===== config.mk =====
export PLATFORM = ihp-sg13g2
export DESIGN_NAME = calc_sequencer_flat
export DESIGN_NICKNAME = d
export VERILOG_FILES = /design/src/rtl/calc_sequencer_if.sv /design/src/rtl/calc_sequencer.sv /design/src/flat_wrapper.sv
export SDC_FILE = /design/constraint.sdc
export NUM_CORES = 1
export LEC_CHECK = 0
export ABC_CLOCK_PERIOD_IN_PS = 2150
export BUFFER_PORTS_ARGS = -buffer_cell sg13g2_buf_2
export CAP_MARGIN = 25
export CORE_ASPECT_RATIO = 0.6
export CORE_MARGIN = 25
export CORE_UTILIZATION = 55
export CTS_BUF_LIST = sg13g2_buf_2 sg13g2_buf_4 sg13g2_buf_8
export CTS_CLUSTER_SIZE = 5
export DETAILED_ROUTE_END_ITERATION = 16
export GPL_TIMING_DRIVEN = 1
export PLACE_DENSITY = 0.75
export SKIP_LAST_GASP = 1
export SYNTH_ARGS = -nofsm -noshare
export SYNTH_HDL_FRONTEND = slang
export SYNTH_SLANG_ARGS = --single-unit

===== constraint.sdc =====
create_clock -name Clock -period 2.15 [get_ports Clock]
set_clock_uncertainty 0.15 [all_clocks]
set_input_delay 0.215 -clock Clock [delete_from_list [all_inputs] [get_ports Clock]]
set_output_delay 0.215 -clock Clock [all_outputs]
set_load 0.02 [all_outputs]

===== src/rtl/calc_sequencer_if.sv =====
// Instruction handshake between the keypad/instruction front end and calc_sequencer.
interface calc_sequencer_if;
  logic       InValid;
  logic       InReady;
  logic [2:0] OP;
  logic [1:0] K;

  modport master (output InValid, output OP, output K, input InReady);
  modport slave  (input InValid, input OP, input K, output InReady);
endinterface


===== src/rtl/calc_sequencer.sv =====
// Calculator controller: four 5-bit registers, single-cycle ops and a 5-cycle
// shift-add multiply, sequenced IDLE -> EXEC/MUL -> DONE -> IDLE.
module calc_sequencer (
  input  logic              Clock,
  input  logic              Reset,
  calc_sequencer_if.slave   bus,
  output logic              Busy,
  output logic              Done,
  output logic              Overflow,
  output logic [4:0]        R0,
  output logic [4:0]        R1,
  output logic [4:0]        R2,
  output logic [4:0]        R3
);

  typedef enum logic [1:0] {IDLE, EXEC, MUL, DONE} state_t;
  typedef enum logic [2:0] {
    OP_INIT, OP_LDI, OP_MOVE, OP_STORE, OP_ADD, OP_SUB, OP_MUL, OP_POW2
  } op_t;

  state_t     state, state_d;
  op_t        op_q;
  logic [1:0] k_q;
  logic [4:0] a_q, b_q;
  logic [4:0] rf    [4];
  logic [4:0] rf_nx [4];
  logic       ov, ov_nx, wb;
  logic [9:0] acc, mcand, acc_nx;
  logic [4:0] mplier;
  logic [2:0] cnt;
  logic [5:0] sum6;
  logic       accept;

  assign bus.InReady = (state == IDLE) && !Reset;
  assign accept      = bus.InValid && bus.InReady;
  assign Busy        = (state != IDLE);
  assign Done        = (state == DONE);
  assign Overflow    = ov;
  assign R0          = rf[0];
  assign R1          = rf[1];
  assign R2          = rf[2];
  assign R3          = rf[3];

  assign sum6   = {1'b0, a_q} + {1'b0, b_q};
  assign acc_nx = mplier[0] ? (acc + mcand) : acc;

  always_comb begin
    state_d = state;
    case (state)
      IDLE:    if (accept) state_d = (op_t'(bus.OP) == OP_MUL) ? MUL : EXEC;
      EXEC:    state_d = DONE;
      MUL:     if (cnt == 3'd4) state_d = DONE;
      DONE:    state_d = IDLE;
      default: state_d = IDLE;
    endcase
  end

  // Writeback values; the last multiply step folds its add directly into R0.
  always_comb begin
    rf_nx = rf;
    ov_nx = ov;
    wb    = 1'b0;
    if (state == MUL && cnt == 3'd4) begin
      wb       = 1'b1;
      rf_nx[0] = acc_nx[4:0];
      ov_nx    = |acc_nx[9:5];
    end else if (state == EXEC) begin
      wb    = 1'b1;
      ov_nx = 1'b0;
      case (op_q)
        OP_INIT: begin
          rf_nx[0] = 5'd0;
          rf_nx[1] = 5'd1;
          rf_nx[2] = 5'd2;
          rf_nx[3] = 5'd3;
        end
        OP_LDI:   rf_nx[0]   = {3'b0, k_q};
        OP_MOVE:  rf_nx[0]   = b_q;
        OP_STORE: rf_nx[k_q] = a_q;
        OP_ADD: begin
          rf_nx[0] = sum6[4:0];
          ov_nx    = sum6[5];
        end
        OP_SUB: begin
          rf_nx[0] = a_q - b_q;
          ov_nx    = (a_q < b_q);
        end
        OP_POW2: begin
          if (b_q < 5'd5) begin
            rf_nx[0] = 5'd1 << b_q;
          end else begin
            rf_nx[0] = 5'd0;
            ov_nx    = 1'b1;
          end
        end
        default: ;
      endcase
    end
  end

  always_ff @(posedge Clock) begin
    if (Reset) begin
      state  <= IDLE;
      rf     <= '{5'd0, 5'd1, 5'd2, 5'd3};
      ov     <= 1'b0;
      op_q   <= OP_INIT;
      k_q    <= '0;
      a_q    <= '0;
      b_q    <= '0;
      acc    <= '0;
      mcand  <= '0;
      mplier <= '0;
      cnt    <= '0;
    end else begin
      state <= state_d;
      if (accept) begin
        op_q   <= op_t'(bus.OP);
        k_q    <= bus.K;
        a_q    <= rf[0];
        b_q    <= rf[bus.K];
        acc    <= '0;
        mcand  <= {5'b0, rf[0]};
        mplier <= rf[bus.K];
        cnt    <= '0;
      end else if (state == MUL) begin
        acc    <= acc_nx;
        mcand  <= {mcand[8:0], 1'b0};
        mplier <= {1'b0, mplier[4:1]};
        cnt    <= cnt + 3'd1;
      end
      if (wb) begin
        rf <= rf_nx;
        ov <= ov_nx;
      end
    end
  end

endmodule


===== src/flat_wrapper.sv =====
// flat-port wrapper written by rule: the top's interface ports become plain ports
module calc_sequencer_flat 
  (Clock, Reset, Busy, Done, Overflow, R0, R1, R2, R3, bus_InValid, bus_OP, bus_K, bus_InReady);
  calc_sequencer_if bus_i ();
  input  logic Clock;
  input  logic Reset;
  output logic Busy;
  output logic Done;
  output logic Overflow;
  output logic [4:0] R0;
  output logic [4:0] R1;
  output logic [4:0] R2;
  output logic [4:0] R3;
  input wire logic [$bits(bus_i.InValid)-1:0] bus_InValid;
  input wire logic [$bits(bus_i.OP)-1:0] bus_OP;
  input wire logic [$bits(bus_i.K)-1:0] bus_K;
  output wire logic [$bits(bus_i.InReady)-1:0] bus_InReady;
  assign bus_i.InValid = bus_InValid;
  assign bus_i.OP = bus_OP;
  assign bus_i.K = bus_K;
  assign bus_InReady = bus_i.InReady;
  calc_sequencer u_core (.Clock(Clock), .Reset(Reset), .bus(bus_i), .Busy(Busy), .Done(Done), .Overflow(Overflow), .R0(R0), .R1(R1), .R2(R2), .R3(R3));
endmodule

==> impl_metrics.toml, run 1 <==
[run_status]
outcome = "finished, violations left"
violations = "fanout limit"

[placement]
dp_hpwl_mm = 12.25
pre_cts_ws_ns = -0.03639
dpl_cell_area_sq_um = 8286
portBuffers = 31
place_congestion = 0.5121

[cts]
root_buffer = "buf_8"
insertion_delay_ns = 0.23
cts_tree = "done"
htreeDepth = 4
cts_buffers = 17
clock_path_buffers = 2
clock-sinks = 66
cts.clk_slew.worst_paths_ns = 0.03

[critical_path]
cp_num_buf_inv = 0
startpoint_type = "flip-flop"
cp-startpoint = "u_core.mcand[1]"
crit_path_frequent_cell = "a221oi_1"
critical_path.top_delay_family = "compound AO/OA/AOI/OAI gates"
r2r_cells = 9
crit_type = "reg -> reg"
cp_cell_sequence = "a22oi_1, o21ai_1, a221oi_1, o21ai_1, a221oi_1, nor2_1, mux2_1, a221oi_1, a221oi_1"
cp-end-kind = "flip-flop"
r2r-start = "u_core.mcand[1]"
critPathMaxStageDelay_ns = 0.27
required_ns = 2.08
cp_slowest_cell = "a221oi_1"
r2r_slack_ns = 0.14
cp.arrival_ns = 1.95
crit_fanout = 6
rr_endpoint = "u_core.Overflow"

[detailed_routing]
via_per_inst = 5.863
drtIter0Drc = 211
drc = 0
dr.pass1.iters = 4
via_count = 3717
routedWlPerCell_um = 24.60
wl_mm = 15.59
ant_nets = 0

[die]
initial_core_util_pct = 58.18
die_area_sq_um = 28710
die_h_um = 141.6
num_rows = 23
die_width_um = 202.7
coreArea_sq_um = 13230
ioPinCount = 32
tap_cells = 0

[synthesis]
synth.avg_cell_area_sq_um = 15.06
synthDistinctLibCells = 33
ys_seq_area_share_pct = 42.01
ys.warnings.count = 1
synth-seq-cells = 66
synth_area_sq_um = 7697
synthCells = 511

[layout]
drive_gt1_share_pct = 9.148
num-nets-final = 630
antennaDiodeCount = 0
mostFrequentLayoutCell = "tiehi"
stdcell_area_sq_um = 8838
area_delta_synth_final_pct = 14.83
layout_common_cells = "tiehi, dfrbpq_1, nor2_1, nand2_1, buf_1"

[min_path]
hp-start = "bus_OP[1]"
holdPathEnd = "u_core.op_q[1]"
hold_path_depth = 2
hold_path_class = "in -> reg"

[timing]
worst-slew-pin-transition_ns = 0.4544
drv_slew = 0
fanout_violations = 1
period_needed_ns = 2.011
slew_headroom_pct = 81.88
fin_tns_setup_ns = 0
setup_ws_ns = 0.1394
final_hold_viol_count = 0
finalCritPeriodShare_pct = 93.51
setup_violations = 0
fmax_ghz = 0.4974

[power]
pwr_density_cell_nw_per_um2 = 326.4
leakagePower_nw = 312.2
power.total_mw = 2.884
ir_drop_v = 0.01254

[global_route]
antenna_found_initial = 0
grt_overflow = 0
grt_pass1_vias = 3879
gr-usage-all-layers_pct = 7.348
grt_max_degree = 17
grt_pass1_wl_mm = 24.54

[flow_run]
max-cap-violations = 0
## cell usage after synthesis (all sizes together)
| cell | n | area [sq um] |
|---|---|---|
| o21ai | 37 | 335.7 |
| nor2 | 55 | 399.2 |
| mux4 | 5 | 190.5 |
| nand2b | 16 | 145.2 |
| inv | 23 | 125.2 |
| xor2 | 10 | 145.2 |
| tiehi | 1 | 7.258 |
| or2 | 3 | 27.22 |
| buf | 46 | 426.4 |
| or3 | 2 | 27.22 |
| and2 | 25 | 226.8 |
| nor3 | 16 | 145.2 |
| mux2 | 17 | 308.4 |
| and3 | 2 | 25.40 |
| nand4 | 4 | 43.55 |
| a221oi | 10 | 145.2 |
| nand3 | 13 | 117.9 |
| nor4 | 2 | 21.77 |
| nand3b | 2 | 25.40 |
| a21o | 15 | 190.5 |
| a22oi | 23 | 249.5 |
| nand2 | 47 | 341.1 |
| and4 | 2 | 30.84 |
| a21oi | 32 | 301.2 |
| xnor2 | 23 | 333.8 |
| dfrbpq | 66 | 3233 |
| nor2b | 14 | 127.0 |
## area by class of cell
| cell class | count | area, sq um |
|---|---|---|
| sequential | 66 | 3237 |
| timing repair buffer | 73 | 607.8 |
| multi-input combinational | 375 | 3912 |
| clock buffer | 17 | 401.0 |
| inverter | 23 | 125.2 |
| tie | 66 | 479.0 |
| fill | 691 | 4391 |
| clock inverter | 14 | 76.20 |
## worst reg2reg max path: cells and delay by family (launching register included)
family / cells / stage delay, ns
flops: 1 / 0.24
mux: 1 / 0.14
compound gates: 7 / 1.26
simple gates: 1 / 0.10
## repair_timing
item                                   CTS  global route
setup endpoints to repair                2             3
endpoints found under the hold margin    2             0
resized for setup                        0             5
setup buffers                            1             3
hold buffers                             2             0
pin swaps                                1             7
## sequential cells by signal (all words and copies together), names as in the netlist
register,flops
u_core.mcand,10
u_core.mplier,5
u_core.cnt,3
u_core.b_q,5
u_core.a_q,5
u_core.R3,5
u_core.R2,5
u_core.state,2
u_core.R0,5
u_core.R1,5
u_core.op_q,3
u_core.Overflow,1
u_core.k_q,2
u_core.acc,10
## per-layer routing
metal   share of wire (%)  vias up  wire length [um]  GRT usage, %
Metal1                  -     1959                 -             -
Metal2                 48     1667              7483         16.45
Metal3                 50       89              7734         13.23
Metal4                2.2        2               350             0
Metal5               0.16        -                25       0.04798
## worst max-delay path by stage
stage,to,slack (ns),cells after the start
after detailed placement,u_core.Overflow,-0.04,9
after global placement,u_core.Overflow,0.16,9
after global routing,u_core.Overflow,-0.02,9
after CTS,u_core.Overflow,0.003,9
final,u_core.Overflow,0.14,9
after floorplan,u_core.Overflow,0.31,11
## cells by family (layout without fill, tap and decap cells)
family	Yosys count	count (layout)	share of synthesized area, %
buffers and inverters	69	127	7.167
XOR/XNOR	33	33	6.224
flip-flops	66	66	42.01
AO/OA/AOI/OAI	117	117	15.88
AND/OR/NAND/NOR	203	203	22.14
multiplexers	22	22	6.484
other	1	66	0.09431
## report_power, final
group	switching [mW]	total, mW	internal, mW
Sequential	0.0214	1.70	1.68
Combinational	0.135	0.208	0.0729
Clock	0.377	0.971	0.594
## metrics by stage
stage / instances / utilization (%) / hold WS, ns
final: 634 / 66.81 / 0.03187
after global routing: 634 / 66.81 / 0.005465
after global placement: 597 / 62.64 / 0.1370
after floorplan: 576 / - / 0.1219
after detailed placement: 597 / 62.64 / 0.1461
after CTS: 631 / 66.55 / 0.01520
No activity file was read; power rests on OpenSTA's default activity.
==> inputs of run 2 (changes only) <==
--- a/config.mk
+++ b/config.mk
@@ -11,11 +11,11 @@
 export CORE_ASPECT_RATIO = 0.6
 export CORE_MARGIN = 25
 export CORE_UTILIZATION = 55
-export CTS_BUF_LIST = sg13g2_buf_2 sg13g2_buf_4 sg13g2_buf_8
 export CTS_CLUSTER_SIZE = 5
 export DETAILED_ROUTE_END_ITERATION = 16
 export GPL_TIMING_DRIVEN = 1
 export PLACE_DENSITY = 0.75
+export REMOVE_ABC_BUFFERS = 1
 export SKIP_LAST_GASP = 1
 export SYNTH_ARGS = -nofsm -noshare
 export SYNTH_HDL_FRONTEND = slang
==> run 2 against run 1 <==
- the flow still finishes with violations (fanout limit)
- highest routed layer is now Metal4
- first-iteration DRC count up 2.4%
- count of clock-buffer cells in the layout unchanged
- cell area rose by 3.8%
- largest power group unchanged
- setup slack better by 0.037 ns
- global-route usage about the same
==> impl_metrics.toml, run 2 (synthesized netlist as in run 1, its figures left out) <==
[cts]
root_buffer = "buf_8"
cts_tree = "done"
cts_buffers = 17
htreeDepth = 4
clock-sinks = 66
clock_path_buffers = 2
insertion_delay_ns = 0.30
ctsResizeCount = 0
cts.clk_slew.worst_paths_ns = 0.03

[detailed_routing]
wl_mm = 15.41
dr.pass1.iters = 4
via_per_inst = 5.861
drc = 0
via_count = 3710
drtIter0Drc = 216
ant_nets = 0
routedWlPerCell_um = 24.34

[die]
ioPinCount = 32
tap_cells = 0
coreArea_sq_um = 13230
die_width_um = 202.7
num_rows = 23
die_area_sq_um = 28710
initial_core_util_pct = 58.18
die_h_um = 141.6

[placement]
place_congestion = 0.4763
pre_cts_ws_ns = 0.1253
dp_hpwl_mm = 12.04
post-place-cells = 597
portBuffers = 31

[global_route]
grt_pass1_vias = 3822
grt_overflow = 0
grt_pass1_wl_mm = 24.62
grt_max_degree = 17
gr-usage-all-layers_pct = 7.388
antenna_found_initial = 0

[layout]
multi_input_area_sq_um = 3905
reg_top3 = "u_core.acc: 10 flops, u_core.mcand: 10 flops"
regArea_sq_um = 3233
antennaDiodeCount = 0
fin_util_pct = 69.36
num-nets-final = 629
area_delta_synth_final_pct = 19.21
nFillCells = 655
fin_cells = 633
layout_common_cells = "dfrbpq_1, tiehi, nor2_1, nand2_1"
drive_gt1_share_pct = 8.373

[timing]
slew_headroom_pct = 84.17
final_hold_viol_count = 0
fin_hold_ws_ns = 0.01344
drv_slew = 0
fanout_violations = 1
fmax_ghz = 0.5067
fin_tns_setup_ns = 0
period_needed_ns = 1.974
rsz0062_at_grt = "no"
worst-slew-pin-transition_ns = 0.3969
setup_violations = 0
finalCritPeriodShare_pct = 91.80
setup_ws_ns = 0.1763

[run_status]
violations = "fanout limit"
outcome = "finished, violations left"

[critical_path]
startpoint_type = "flip-flop"
cp_slowest_cell = "a221oi_1"
cp.arrival_ns = 1.98
crit_fanout = 6
required_ns = 2.15
cp-end-kind = "flip-flop"
crit_type = "reg -> reg"
cp_num_buf_inv = 1
crit_path_frequent_cell = "a221oi_1"
cp_cell_sequence = "or2_1, and2_1, a221oi_1, a21oi_2, a221oi_1, buf_2, nor2_1, mux2_1, a221oi_1, a221oi_1"
critPathMaxStageDelay_ns = 0.27
critical_path.top_delay_family = "compound AO/OA/AOI/OAI gates"

[power]
pwr_density_cell_nw_per_um2 = 382.7
ir_drop_v = 0.01086
leakagePower_nw = 301.3

[flow_run]
max-cap-violations = 0

[min_path]
hold_path_class = "in -> reg"
run 2: final timing paths:
kind / slack (ns) / from / to / depth (start not counted)
hold reg to reg: 0.15 / u_core.mplier[4] / u_core.mplier[4] / 2
hold / removal: 0.01 / Reset / u_core.k_q[1] / 3
setup / recovery: 0.18 / u_core.mcand[2] / u_core.Overflow / 10
setup reg to reg: 0.18 / u_core.mcand[2] / u_core.Overflow / 10
run 2: final cells by class:
class	count	share of cell area, %
multi-input cells	375	42.55
inverters	23	1.364
flip-flops and latches	66	35.24
tie cells	66	5.220
clock inverters	14	0.8305
clock buffers	17	8.167
repair buffers	72	6.624
run 2: report_power, final:
| part | switching [mW] | internal [mW] |
|---|---|---|
| Clock | 0.461 | 1.13 |
| Sequential | 0.0213 | 1.68 |
| Combinational | 0.140 | 0.0741 |
| Total | 0.622 | 2.89 |
run 2: worst register-to-register path: stages (launching register included):
cell and delay (ns):
dfrbpq_1 0.22, or2_1 0.15, and2_1 0.08, a221oi_1 0.27
a21oi_2 0.17, a221oi_1 0.16, buf_2 0.13, nor2_1 0.05
mux2_1 0.13, a221oi_1 0.20, a221oi_1 0.13
run 2: timing repair:
action / CTS / global route
endpoints found under the hold margin: 3 / 0
hold buffers: 3 / 0
endpoints found under the setup margin: 0 / 1
setup buffers: 0 / 2
run 2: through the flow:
stage,instance area (sq um),power (mW)
final,9175,3.511
after detailed placement,8285,1.923
after global placement,8285,1.916
after global routing,9175,3.611
after CTS,9159,3.523
after floorplan,7742,1.841
run 2: per-layer routing:
metal | vias up | GRT usage [%] | wire length, um
Metal4 | 0 | 0 | 400
Metal3 | 83 | 13.03 | 7507
Metal5 | - | 0 | 0
Metal2 | 1672 | 16.96 | 7496
Metal1 | 1955 | - | -
